File: src/rtl/fns_enc_20_seq.sv
// Sequential greedy Fibonacci-numeral-system encoder: FBLEN20-bit binary in, 20-bit FNS codeword out, one bit per clock MSB first.
// Optional range check (err flag, zeroed codeword) enabled by defining FNS_ENC_RANGE_CHECK_EN.
`ifndef FBLEN20
`define FBLEN20 15
`endif
`ifndef FNS01
`define FNS01 1
`define FNS02 1
`define FNS03 2
`define FNS04 3
`define FNS05 5
`define FNS06 8
`define FNS07 13
`define FNS08 21
`define FNS09 34
`define FNS10 55
`define FNS11 89
`define FNS12 144
`define FNS13 233
`define FNS14 377
`define FNS15 610
`define FNS16 987
`define FNS17 1597
`define FNS18 2584
`define FNS19 4181
`define FNS20 6765
`endif

module fns_enc_20_seq (
    input  logic                clk,
    input  logic                rst,
    input  logic [`FBLEN20-1:0] datain,
    input  logic                in_valid,
    output logic                in_ready,
    output logic [19:0]         codeout,
    output logic                out_valid,
    input  logic                out_ready,
    output logic                err
);
    localparam logic [`FBLEN20-1:0] W [20] = '{
        `FNS01, `FNS02, `FNS03, `FNS04, `FNS05, `FNS06, `FNS07, `FNS08, `FNS09, `FNS10,
        `FNS11, `FNS12, `FNS13, `FNS14, `FNS15, `FNS16, `FNS17, `FNS18, `FNS19, `FNS20};

    typedef enum logic [1:0] {IDLE, CONV, DONE} state_t;

    state_t              state, state_nx;
    logic [`FBLEN20-1:0] residual;
    logic [19:0]         code;
    logic [4:0]          k;
    logic                accept;
    logic                hit;

    always_comb begin
        state_nx  = state;
        in_ready  = 1'b0;
        out_valid = 1'b0;
        case (state)
            IDLE: begin
                in_ready = 1'b1;
                if (in_valid) state_nx = CONV;
            end
            CONV: if (k == 5'd0) state_nx = DONE;
            DONE: begin
                out_valid = 1'b1;
                if (out_ready) state_nx = IDLE;
            end
            default: state_nx = IDLE;
        endcase
    end

    assign accept = in_valid && (state == IDLE);
    assign hit    = residual >= W[k];

    always_ff @(posedge clk or posedge rst) begin
        if (rst) begin
            state    <= IDLE;
            residual <= '0;
            code     <= '0;
            k        <= '0;
        end else begin
            state <= state_nx;
            if (accept) begin
                residual <= datain;
                code     <= '0;
                k        <= 5'd19;
            end else if (state == CONV) begin
                if (hit) begin
                    code[k]  <= 1'b1;
                    residual <= residual - W[k];
                end
                // Park k at 0 so the weight index never leaves 0..19.
                k <= (k == 5'd0) ? 5'd0 : k - 5'd1;
            end
        end
    end

`ifdef FNS_ENC_RANGE_CHECK_EN
    function automatic logic [`FBLEN20:0] w_sum();
        logic [`FBLEN20:0] s;
        s = '0;
        for (int i = 0; i < 20; i++) s = s + {1'b0, W[i]};
        return s;
    endfunction
    localparam logic [`FBLEN20:0] W_SUM = w_sum();

    logic err_q;

    always_ff @(posedge clk or posedge rst) begin
        if (rst)         err_q <= 1'b0;
        else if (accept) err_q <= ({1'b0, datain} > W_SUM);
    end

    assign err     = err_q;
    assign codeout = err_q ? 20'h00000 : code;
`else
    assign err     = 1'b0;
    assign codeout = code;
`endif
endmodule

File: config.mk
export PLATFORM = ihp-sg13g2
export DESIGN_NAME = fns_enc_20_seq
export DESIGN_NICKNAME = d
export VERILOG_FILES = /design/src/rtl/fns_enc_20_seq.sv
export SDC_FILE = /design/constraint.sdc
export NUM_CORES = 1
export LEC_CHECK = 0
export ABC_AREA = 0
export BUFFER_PORTS_ARGS = -buffer_cell sg13g2_buf_2
export CAP_MARGIN = 5
export CORE_MARGIN = 20
export CORE_UTILIZATION = 25
export CTS_CLUSTER_SIZE = 6
export DETAILED_ROUTE_END_ITERATION = 10
export PLACE_DENSITY = 0.49
export SLEW_MARGIN = 20
export SYNTH_ARGS = -nofsm -noshare
export SYNTH_HDL_FRONTEND = slang
export SYNTH_SLANG_ARGS = --single-unit
File: constraint.sdc
create_clock -name clk -period 5.2 [get_ports clk]
set_clock_uncertainty 0.15 [all_clocks]
set_input_delay 0 -clock clk [delete_from_list [all_inputs] [get_ports clk]]
set_output_delay 0 -clock clk [all_outputs]
set_load 0.01 [all_outputs]
==> results of run 1 <==
-- state kept, by name, indices dropped and copies added, names as in the netlist --
name	count
codeout	20
k	5
residual	15
state	2
-- what timing repair did --
action / CTS / global route
hold buffers: 17 / 0
endpoints found under the hold margin: 20 / 0
endpoints found under the setup margin: 0 / 0
setup buffers: 0 / 0
-- synthesized netlist by cell type, drive strengths merged, types with 5 or more instances --
cell type | count | area share
nand4 | 5 | 0.010
nor3 | 13 | 0.022
nor2 | 61 | 0.084
xor2 | 7 | 0.019
dfrbpq | 42 | 0.39
o21ai | 39 | 0.067
buf | 22 | 0.040
nand2 | 34 | 0.047
a221oi | 5 | 0.014
xnor2 | 18 | 0.050
nand3 | 11 | 0.019
a22oi | 5 | 0.010
and2 | 12 | 0.021
a21oi | 46 | 0.080
inv | 14 | 0.014
or2 | 8 | 0.014
nand2b | 11 | 0.020
nor2b | 12 | 0.021
-- power breakdown --
part | internal, uW | switching, uW
Clock | 131 | 92.0
Sequential | 653 | 77.7
Combinational | 438 | 574
Total | 1220 | 744
-- cells by family (layout without fill, tap and decap cells) --
family,Yosys count,in the layout,synth area share
mux,1,1,0.003444
buf+inv,36,115,0.05441
simple gates,184,184,0.3003
flops,42,42,0.3905
xor+xnor,25,25,0.06887
other cells,1,1,0.001377
compound gates,99,99,0.1811
-- layout make-up --
type | count | area share
clock buffers | 9 | 0.03449
clock inverters | 6 | 0.005307
inverters | 14 | 0.01238
multi-input cells | 309 | 0.4741
flip-flops and latches | 42 | 0.3343
tie cells | 1 | 0.001179
repair buffers | 86 | 0.1383
-- layout by cell type, fill, tap and decap left out, types with 8 or more instances in the layout --
master and instances:
sg13g2_buf_1 29, sg13g2_xnor2_1 18, sg13g2_dlygate4sd3_1 17, sg13g2_dfrbpq_1 42, sg13g2_o21ai_1 39, sg13g2_nand3_1 11, sg13g2_nor3_1 13, sg13g2_buf_2 40
sg13g2_a21oi_1 45, sg13g2_inv_1 20, sg13g2_buf_8 9, sg13g2_or2_1 8, sg13g2_nand2_1 34, sg13g2_nor2b_1 12, sg13g2_and2_1 12, sg13g2_nor2_1 61
sg13g2_nand2b_1 10
-- per-stage QoR --
step / instance area [um^2] / setup slack, ps
after global routing: 6154 / 1836
after floorplan: 5269 / 2996
after CTS: 6154 / 2157
final: 6154 / 2129
after detailed placement: 5632 / 2178
after global placement: 5632 / 2235
-- per-layer routing --
layer	GRT usage	part of all wire
Metal4	0.0009246	0.016
Metal3	0.07389	0.45
Metal2	0.1087	0.53
Metal5	0	0
-- worst paths after layout --
path / from / to / slack (ps) / cells after the start
setup / recovery: k[2]$_DFFE_PP0P_ / codeout[14]$_DFFE_PP0P_ / 2130 / 15
hold / removal: rst / k[4]$_DFFE_PP0P_ / 60 / 2
setup reg to reg: k[2]$_DFFE_PP0P_ / codeout[14]$_DFFE_PP0P_ / 2130 / 15
hold reg to reg: codeout[18]$_DFFE_PP0P_ / codeout[18]$_DFFE_PP0P_ / 130 / 2
max in group asynchronous: rst / codeout[14]$_DFFE_PP0P_ / 4310 / 4
min in group clk: codeout[18]$_DFFE_PP0P_ / codeout[18]$_DFFE_PP0P_ / 130 / 2
==> impl_metrics.sql, run 1 <==
INSERT INTO impl_metrics (metric_group, metric, value, unit) VALUES
('run_status', 'run_status', 'finished clean', ''),
('clock_tree', 'root_buffer', 'sg13g2_buf_8', ''),
('setup_path', 'worst_path_dominant_cell_family', 'compound AO/OA/AOI/OAI gates', ''),
('grt', 'grt_max_degree', '9', ''),
('logic_synthesis', 'synth.lib_cells_used.distinct', '32', ''),
('route', 'vias_per_cell', '6.126', ''),
('setup_path', 'critical_path_arrival', '2970', 'ps'),
('sta', 'minimum_clock_period_after_layout', '3071', 'ps'),
('power', 'total_leakage_power', '0.9077', 'uW'),
('route', 'first_pass_iters', '4', ''),
('logic_synthesis', 'synth_cells', '388', ''),
('clock_tree', 'cts.sinks', '42', ''),
('clock_tree', 'path_clk_slew', '30', 'ps'),
('floorplanning', 'floorplan.initialDensity', '0.2599', ''),
('logic_synthesis', 'yosysWarnings', '1', ''),
('route', 'finalWirelength', '11.16', 'mm'),
('setup_path', 'worst-endpoint-required', '5100', 'ps'),
('sta', 'setup_viol', '0', ''),
('sta', 'grt_setup_unrepaired', 'no', ''),
('sta', 'fin_tns_setup', '0', 'ps'),
('finish', 'final-seq-area', '2058', 'um^2'),
('placed_design', 'buffer_ports.inserted', '40', ''),
('power', 'power_per_cell_area', '319.6', 'nW/um^2'),
('flow_run', 'drv_cap', '0', ''),
('floorplanning', 'design.die.area', '34290', 'um^2'),
('sta', 'finalCritPeriodShare', '0.5907', ''),
('grt', 'grt_first_pass_wirelength', '17.89', 'mm'),
('power', 'report.power.total', '1967', 'uW'),
('logic_synthesis', 'ys_seq_elements', '42', ''),
('clock_tree', 'cts_made_buffers', '9', ''),
('grt', 'grt-ovfl-total', '0', ''),
('placed_design', 'dpl.cell_count', '435', ''),
('min_path', 'min-delay-path-class', 'input pin to asynchronous set/reset pin', ''),
('route', 'metal4_wirelength', '173', 'um'),
('route', 'route.metal3.wl', '5.066', 'mm'),
('finish', 'areaGrowthSynthToFinish', '16.80', '%'),
('grt', 'grt_antenna_before_repair', '0', ''),
('floorplanning', 'die_w', '185.2', 'um'),
('clock_tree', 'cts_htree_levels', '3', ''),
('sta', 'finalHoldViolations', '0', ''),
('logic_synthesis', 'syn_area_per_cell', '13.58', 'um^2'),
('route', 'routedWlPerCell', '23.89', 'um'),
('grt', 'first_global_vias', '2938', ''),
('floorplanning', 'well_tap_count', '0', ''),
('finish', 'multi_input_area', '2918', 'um^2'),
('finish', 'stdcell_count', '467', ''),
('setup_path', 'count_of_buffer_and_inverter_cells_on_the_critical_path', '3', ''),
('finish', 'diodes', '0', ''),
('floorplanning', 'core_area', '20270', 'um^2'),
('finish', 'finish.utilization', '0.3036', ''),
('sta', 'worst_slew_pin_slew', '484.5', 'ps'),
('sta', 'timing.max_slew.rel_slack', '0.8068', ''),
('route', 'drt_antenna_net_count', '0', ''),
('sta', 'drv_slew', '0', ''),
('sta', 'finalHoldWorstSlack', '62.90', 'ps'),
('route', 'routedLengthmetal2', '5.917', 'mm'),
('logic_synthesis', 'syn_nets', '407', ''),
('logic_synthesis', 'yosysSeqAreaShare', '0.3905', ''),
('clock_tree', 'clk_latency', '180', 'ps'),
('setup_path', 'critical_path_endpoint_category', 'flop', ''),
('finish', 'layout-drive-gt1-share', '0.1092', ''),
('route', 'vias', '2861', ''),
('sta', 'max_frequency', '0.3256', 'GHz'),
('placed_design', 'place_congestion', '0.4897', ''),
('setup_path', 'setup.worst_path.start_class', 'flop', ''),
('placed_design', 'dpl.hpwl', '8.907', 'mm'),
('finish', 'fillerInstances', '1386', ''),
('power', 'ir_drop', '8382', 'uV'),
('sta', 'drv_fanout', '0', ''),
('route', 'drt_drc_violations_left', '0', ''),
('floorplanning', 'num_rows', '37', '');
(Power assumes the default switching activity.)
==> run 2, diff against run 1 <==
==> constraint.sdc (replaced) <==
create_clock -name clk -period 3 [get_ports clk]
set_clock_uncertainty 0.15 [all_clocks]
set_input_delay 0 -clock clk [delete_from_list [all_inputs] [get_ports clk]]
set_output_delay 0 -clock clk [all_outputs]
set_load 0.01 [all_outputs]
==> impl_metrics.sql, run 2 (same netlist as run 1, synthesis figures left out) <==
INSERT INTO impl_metrics (metric_group, metric, value, unit) VALUES
('run_status', 'run_status', 'finished clean', ''),
('floorplanning', 'floorplan.initialDensity', '0.2599', ''),
('route', 'vias_per_cell', '5.907', ''),
('route', 'finalWirelength', '11.44', 'mm'),
('clock_tree', 'path_clk_slew', '30', 'ps'),
('setup_path', 'setup.worst_path.start_class', 'flop', ''),
('setup_path', 'timing_worst_setup_path_type', 'flop to flop', ''),
('clock_tree', 'cts_made_buffers', '9', ''),
('sta', 'minimum_clock_period_after_layout', '2848', 'ps'),
('placed_design', 'place_congestion', '0.4890', ''),
('setup_path', 'cp-startpoint', 'k[0]$_DFFE_PP0P_', ''),
('sta', 'setup_viol', '0', ''),
('clock_tree', 'clk_latency', '170', 'ps'),
('sta', 'max_frequency', '0.3512', 'GHz'),
('clock_tree', 'root_buffer', 'sg13g2_buf_8', ''),
('route', 'drt_drc_violations_left', '0', ''),
('floorplanning', 'die_w', '185.2', 'um'),
('finish', 'mostFrequentLayoutCells', 'sg13g2_nor2_1, sg13g2_a21oi_1, sg13g2_buf_2', ''),
('sta', 'drv_fanout', '0', ''),
('grt', 'grt-ovfl-total', '0', ''),
('setup_path', 'timing.reg2reg.setup_slack', '150', 'ps'),
('floorplanning', 'design.die.area', '34290', 'um^2'),
('route', 'drt_iter0_drc', '128', ''),
('clock_tree', 'tritoncts_clock_tree', 'built', ''),
('finish', 'finish.utilization', '0.3060', ''),
('route', 'drt_antenna_net_count', '0', ''),
('grt', 'global_route.usage.total', '0.04519', ''),
('setup_path', 'maximum_fanout_along_the_worst_path', '8', ''),
('route', 'routedWlPerCell', '24.18', 'um'),
('finish', 'diodes', '0', ''),
('floorplanning', 'well_tap_count', '0', ''),
('clock_tree', 'ctsLongestPathBuffers', '2', ''),
('finish', 'layout_commonest_cell', 'sg13g2_nor2_1', ''),
('finish', 'layout-drive-gt1-share', '0.1142', ''),
('finish', 'design.final.nets', '488', ''),
('min_path', 'min-delay-path-class', 'input pin to asynchronous set/reset pin', ''),
('route', 'first_pass_iters', '4', ''),
('setup_path', 'critical_path_arrival', '2750', 'ps'),
('grt', 'grt_first_pass_wirelength', '17.96', 'mm'),
('sta', 'drv_slew', '0', ''),
('clock_tree', 'cts.sinks', '42', ''),
('finish', 'largest_reg_flops', '20', ''),
('sta', 'fin_tns_setup', '0', 'ps'),
('floorplanning', 'num_rows', '37', ''),
('placed_design', 'dpl.hpwl', '9.047', 'mm'),
('sta', 'finalHoldViolations', '0', ''),
('placed_design', 'buffer_ports.inserted', '40', ''),
('floorplanning', 'core_area', '20270', 'um^2'),
('clock_tree', 'cts_htree_levels', '3', ''),
('setup_path', 'r2r_start', 'k[0]$_DFFE_PP0P_', ''),
('grt', 'grt_max_degree', '9', ''),
('power', 'power_per_cell_area', '556.8', 'nW/um^2'),
('sta', 'finalCritPeriodShare', '0.9492', ''),
('floorplanning', 'die_h', '185.2', 'um'),
('sta', 'timing.max_slew.rel_slack', '0.8302', ''),
('floorplanning', 'io_pins', '42', ''),
('route', 'vias', '2794', ''),
('setup_path', 'critical_path_endpoint_category', 'flop', ''),
('power', 'ir_drop', '4451', 'uV'),
('flow_run', 'drv_cap', '0', ''),
('finish', 'areaGrowthSynthToFinish', '17.73', '%'),
('grt', 'first_global_vias', '2938', ''),
('power', 'total_leakage_power', '0.8979', 'uW'),
('setup_path', 'worst-endpoint-required', '2900', 'ps'),
('sta', 'worst_slew_pin_slew', '425.7', 'ps'),
('grt', 'grt_antenna_before_repair', '0', '');
[run 2: metrics by stage]
stage               setup WS (ps)  hold WS [ps]  cells  total power, uW  area (um^2)
global route               -7.877         33.14    473             3726         6203
detailed placement          175.5         12.37    439             3042         5665
global placement            288.4         11.97    439             3034         5665
finish                      152.4         41.62    473             3454         6203
CTS                         168.5         33.38    471             3459         6187
floorplan                   796.4        -54.43    388             2617         5269
[run 2: path summary, 6_finish.rpt]
check	to	depth (start not counted)
min in group clk	codeout[6]$_DFFE_PP0P_	2
max in group asynchronous	codeout[9]$_DFFE_PP0P_	5
min reg2reg	codeout[6]$_DFFE_PP0P_	2
max	residual[10]$_DFFE_PP0P_	15
min	residual[8]$_DFFE_PP0P_	2
max reg2reg	residual[10]$_DFFE_PP0P_	15
[run 2: area by class of cell]
| class | count | area (um^2) |
|---|---|---|
| Clock buffer | 9 | 212.3 |
| Multi-Input combinational cell | 309 | 2918 |
| Timing Repair Buffer | 92 | 899.9 |
| Sequential cell | 42 | 2058 |
| Tie cell | 1 | 7.258 |
| Fill cell | 1418 | 14070 |
| Inverter | 14 | 76.20 |
| Clock inverter | 6 | 32.66 |
[run 2: worst max-delay path, cell delays in order (launching register included)]
cell	delay [ps]
sg13g2_dfrbpq_1	250
sg13g2_buf_2	160
sg13g2_nor2b_1	210
sg13g2_nand4_1	240
sg13g2_a21oi_1	130
sg13g2_a21oi_1	60
sg13g2_a221oi_1	380
sg13g2_buf_1	160
sg13g2_or4_1	90
sg13g2_nand4_1	180
sg13g2_buf_1	160
sg13g2_a21oi_2	120
sg13g2_a221oi_1	180
sg13g2_nor4_1	150
sg13g2_nor2_1	60
sg13g2_nand4_1	40
[run 2: report_power, final]
part	total, uW	switching, uW	internal, uW
logic	1800	1010	787
clock network	386	159	227
registers	1270	137	1130
[run 2: repair_timing]
item | CTS | global route
hold endpoints to repair | 19 | 0
endpoints found under the setup margin | 0 | 19
setup buffers | 0 | 2
gates resized for setup | 0 | 1
hold buffers | 17 | 0
[run 2: routing by layer]
metal   wire (um)  vias up  global-route usage
Metal4        252        0            0.001189
Metal3       4990       49             0.07225
Metal1          -     1519                   -
Metal5          0        -                   0
Metal2       6193     1226              0.1119
==> run 3, diff against run 2 <==
--- a/config.mk
+++ b/config.mk
@@ -9,10 +9,10 @@
 export BUFFER_PORTS_ARGS = -buffer_cell sg13g2_buf_2
 export CAP_MARGIN = 5
 export CORE_MARGIN = 20
-export CORE_UTILIZATION = 25
+export CORE_UTILIZATION = 40
 export CTS_CLUSTER_SIZE = 6
 export DETAILED_ROUTE_END_ITERATION = 10
-export PLACE_DENSITY = 0.49
+export PLACE_DENSITY = 0.67
 export SLEW_MARGIN = 20
 export SYNTH_ARGS = -nofsm -noshare
 export SYNTH_HDL_FRONTEND = slang
==> impl_metrics.sql, run 3 (same netlist as run 1, synthesis figures left out) <==
INSERT INTO impl_metrics (metric_group, metric, value, unit) VALUES
('power', 'p_sw', '1268', 'uW'),
('floorplanning', 'die_w', '154.8', 'um'),
('placed_design', 'buffer_ports.inserted', '40', ''),
('grt', 'grt_antenna_before_repair', '0', ''),
('clock_tree', 'tritoncts_clock_tree', 'built', ''),
('sta', 'minimum_clock_period_after_layout', '2767', 'ps'),
('min_path', 'min-delay-start', 'codeout[15]$_DFFE_PP0P_', ''),
('grt', 'global_route.usage.total', '0.06151', ''),
('clock_tree', 'clk_latency', '230', 'ps'),
('route', 'drt_antenna_net_count', '0', ''),
('sta', 'drv_fanout', '0', ''),
('setup_path', 'worst-endpoint-required', '2950', 'ps'),
('setup_path', 'maximum_fanout_along_the_worst_path', '8', ''),
('setup_path', 'critical_path.slowest_cell', 'sg13g2_a221oi_1', ''),
('grt', 'grt-ovfl-total', '0', ''),
('power', 'p_int', '2026', 'uW'),
('placed_design', 'place_congestion', '0.4991', ''),
('route', 'drt_drc_violations_left', '0', ''),
('placed_design', 'postPlaceCellArea', '5663', 'um^2'),
('placed_design', 'placement.setup.worst_slack', '209.8', 'ps'),
('setup_path', 'critical_path_arrival', '2720', 'ps'),
('route', 'vias', '2823', ''),
('power', 'seq_power_share', '0.384', ''),
('power', 'ir_drop', '9083', 'uV'),
('sta', 'timing.max_slew.rel_slack', '0.8508', ''),
('finish', 'diodes', '0', ''),
('floorplanning', 'well_tap_count', '0', ''),
('flow_run', 'drv_cap', '0', ''),
('route', 'finalWirelength', '10.56', 'mm'),
('route', 'vias_per_cell', '5.956', ''),
('floorplanning', 'die_h', '154.8', 'um'),
('setup_path', 'cp-startpoint', 'k[3]$_DFFE_PP0P_', ''),
('run_status', 'run_status', 'finished clean', ''),
('floorplanning', 'io_pins', '42', ''),
('route', 'first_pass_iters', '5', ''),
('clock_tree', 'cts_htree_levels', '3', ''),
('floorplanning', 'num_rows', '29', ''),
('clock_tree', 'path_clk_slew', '50', 'ps'),
('sta', 'grt_setup_unrepaired', 'no', ''),
('finish', 'design.final.nets', '489', ''),
('clock_tree', 'cts_made_buffers', '9', ''),
('floorplanning', 'floorplan.initialDensity', '0.4207', ''),
('clock_tree', 'ctsLongestPathBuffers', '2', ''),
('finish', 'areaGrowthSynthToFinish', '16.46', '%'),
('finish', 'layout-drive-gt1-share', '0.1118', ''),
('sta', 'drv_slew', '0', ''),
('placed_design', 'dpl.hpwl', '8.283', 'mm'),
('setup_path', 'count_of_buffer_and_inverter_cells_on_the_critical_path', '3', ''),
('sta', 'fin_tns_setup', '0', 'ps'),
('grt', 'grt_max_degree', '9', ''),
('sta', 'postLayoutSetupSlackWorst', '232.8', 'ps'),
('power', 'power_switching_share', '0.3849', ''),
('grt', 'first_global_vias', '2836', ''),
('finish', 'final_design_area_no_fill', '6136', 'um^2'),
('setup_path', 'worstPathCellList', 'buf_2, nor2b_1, a22oi_1, o21ai_1, a21o_1, a221oi_1, buf_2, buf_1, o21ai_1, and3_1, a21oi_2, a221oi_1, nor3_1, nor2_1, nand4_1', ''),
('floorplanning', 'core_area', '12520', 'um^2'),
('sta', 'finalCritPeriodShare', '0.9224', ''),
('power', 'total_leakage_power', '0.4243', 'uW'),
('sta', 'setup_viol', '0', ''),
('setup_path', 'critical_path_endpoint_category', 'flop', ''),
('route', 'drt_iter0_drc', '168', ''),
('setup_path', 'critical_path.max_stage_delay', '310', 'ps'),
('finish', 'largest_reg_flops', '20', ''),
('floorplanning', 'design.die.area', '23950', 'um^2'),
('setup_path', 'setup.worst_path.start_class', 'flop', ''),
('power', 'report.power.total', '3295', 'uW'),
('sta', 'finalHoldViolations', '0', ''),
('sta', 'finalHoldWorstSlack', '136.7', 'ps'),
('finish', 'mostFrequentLayoutCells', 'sg13g2_nor2_1, sg13g2_a21oi_1, sg13g2_dfrbpq_1, sg13g2_buf_2, sg13g2_o21ai_1', ''),
('setup_path', 'worst_path_dominant_cell_family', 'compound AO/OA/AOI/OAI gates', ''),
('finish', 'final-seq-area', '2058', 'um^2'),
('setup_path', 'timing_worst_setup_path_type', 'flop to flop', ''),
('route', 'routedWlPerCell', '22.28', 'um'),
('sta', 'worst_slew_pin_slew', '374.0', 'ps'),
('power', 'power_frac_clock', '0.077', ''),
('finish', 'layout_commonest_cell', 'sg13g2_nor2_1', ''),
('finish', 'fillerInstances', '767', ''),
('clock_tree', 'cts-resized-gates', '0', ''),
('clock_tree', 'root_buffer', 'sg13g2_buf_4', ''),
('finish', 'multi_input_area', '2918', 'um^2'),
('min_path', 'min-delay-path-class', 'flop to flop', ''),
('sta', 'max_frequency', '0.3614', 'GHz'),
('clock_tree', 'cts.sinks', '42', ''),
('setup_path', 'r2r_start', 'k[3]$_DFFE_PP0P_', ''),
('power', 'power.combinational.fraction', '0.538', ''),
('power', 'power_per_cell_area', '537.0', 'nW/um^2'),
('grt', 'grt_first_pass_wirelength', '17.19', 'mm');
run 3: worst register-to-register path, stage by stage (launching register included):
cell             delay [ps]
sg13g2_dfrbpq_1         280
sg13g2_buf_2            180
sg13g2_nor2b_1          170
sg13g2_a22oi_1          110
sg13g2_o21ai_1          170
sg13g2_a21o_1           130
sg13g2_a221oi_1         150
sg13g2_buf_2            130
sg13g2_buf_1             80
sg13g2_o21ai_1          230
sg13g2_and3_1           200
sg13g2_a21oi_2           80
sg13g2_a221oi_1         310
sg13g2_nor3_1           110
sg13g2_nor2_1            80
sg13g2_nand4_1           80
run 3: cell type report:
cell class	count	share of cell area
Sequential cell	42	0.3353
Tie cell	1	0.001183
Multi-Input combinational cell	309	0.4755
Inverter	14	0.01242
Timing Repair Buffer	93	0.1490
Clock inverter	6	0.005322
Clock buffer	9	0.02129
run 3: final timing paths:
check                                            to  slack [ps]  cells past startpoint
setup / recovery           residual[10]$_DFFE_PP0P_         230                     15
hold / removal              codeout[15]$_DFFE_PP0P_         140                      2
setup reg to reg           residual[10]$_DFFE_PP0P_         230                     15
hold reg to reg             codeout[15]$_DFFE_PP0P_         140                      2
max in group asynchronous   residual[6]$_DFFE_PP0P_        1690                      6
min in group asynchronous    codeout[2]$_DFFE_PP0P_         360                      3
run 3: metrics by stage:
step | util | std cells
2_1_floorplan | - | 388
3_3_place_gp | 0.4522 | 439
3_5_place_dp | 0.4522 | 439
4_1_cts | 0.4887 | 472
5_1_grt | 0.4900 | 474
6_report | 0.4900 | 474
run 3: power groups by stage:
stage	Clock [uW]	Combinational (uW)	Sequential, uW
finish	255	1770	1270
global route	282	1990	1290
CTS	259	1760	1270
detailed placement	0	1740	1280
global placement	0	1710	1270
floorplan	0	1370	1250
run 3: metal layers:
layer	GRT usage	part of all wire	wire length (um)
Metal2	0.1595	0.55	5794
Metal3	0.09444	0.42	4483
Metal4	0	0.024	250
Metal5	0	0.0028	30
run 3: repair_timing:
| item | CTS | global route |
|---|---|---|
| hold buffers | 18 | 0 |
| setup buffers | 0 | 2 |
| endpoints found under the hold margin | 25 | 0 |
| setup endpoints to repair | 0 | 24 |
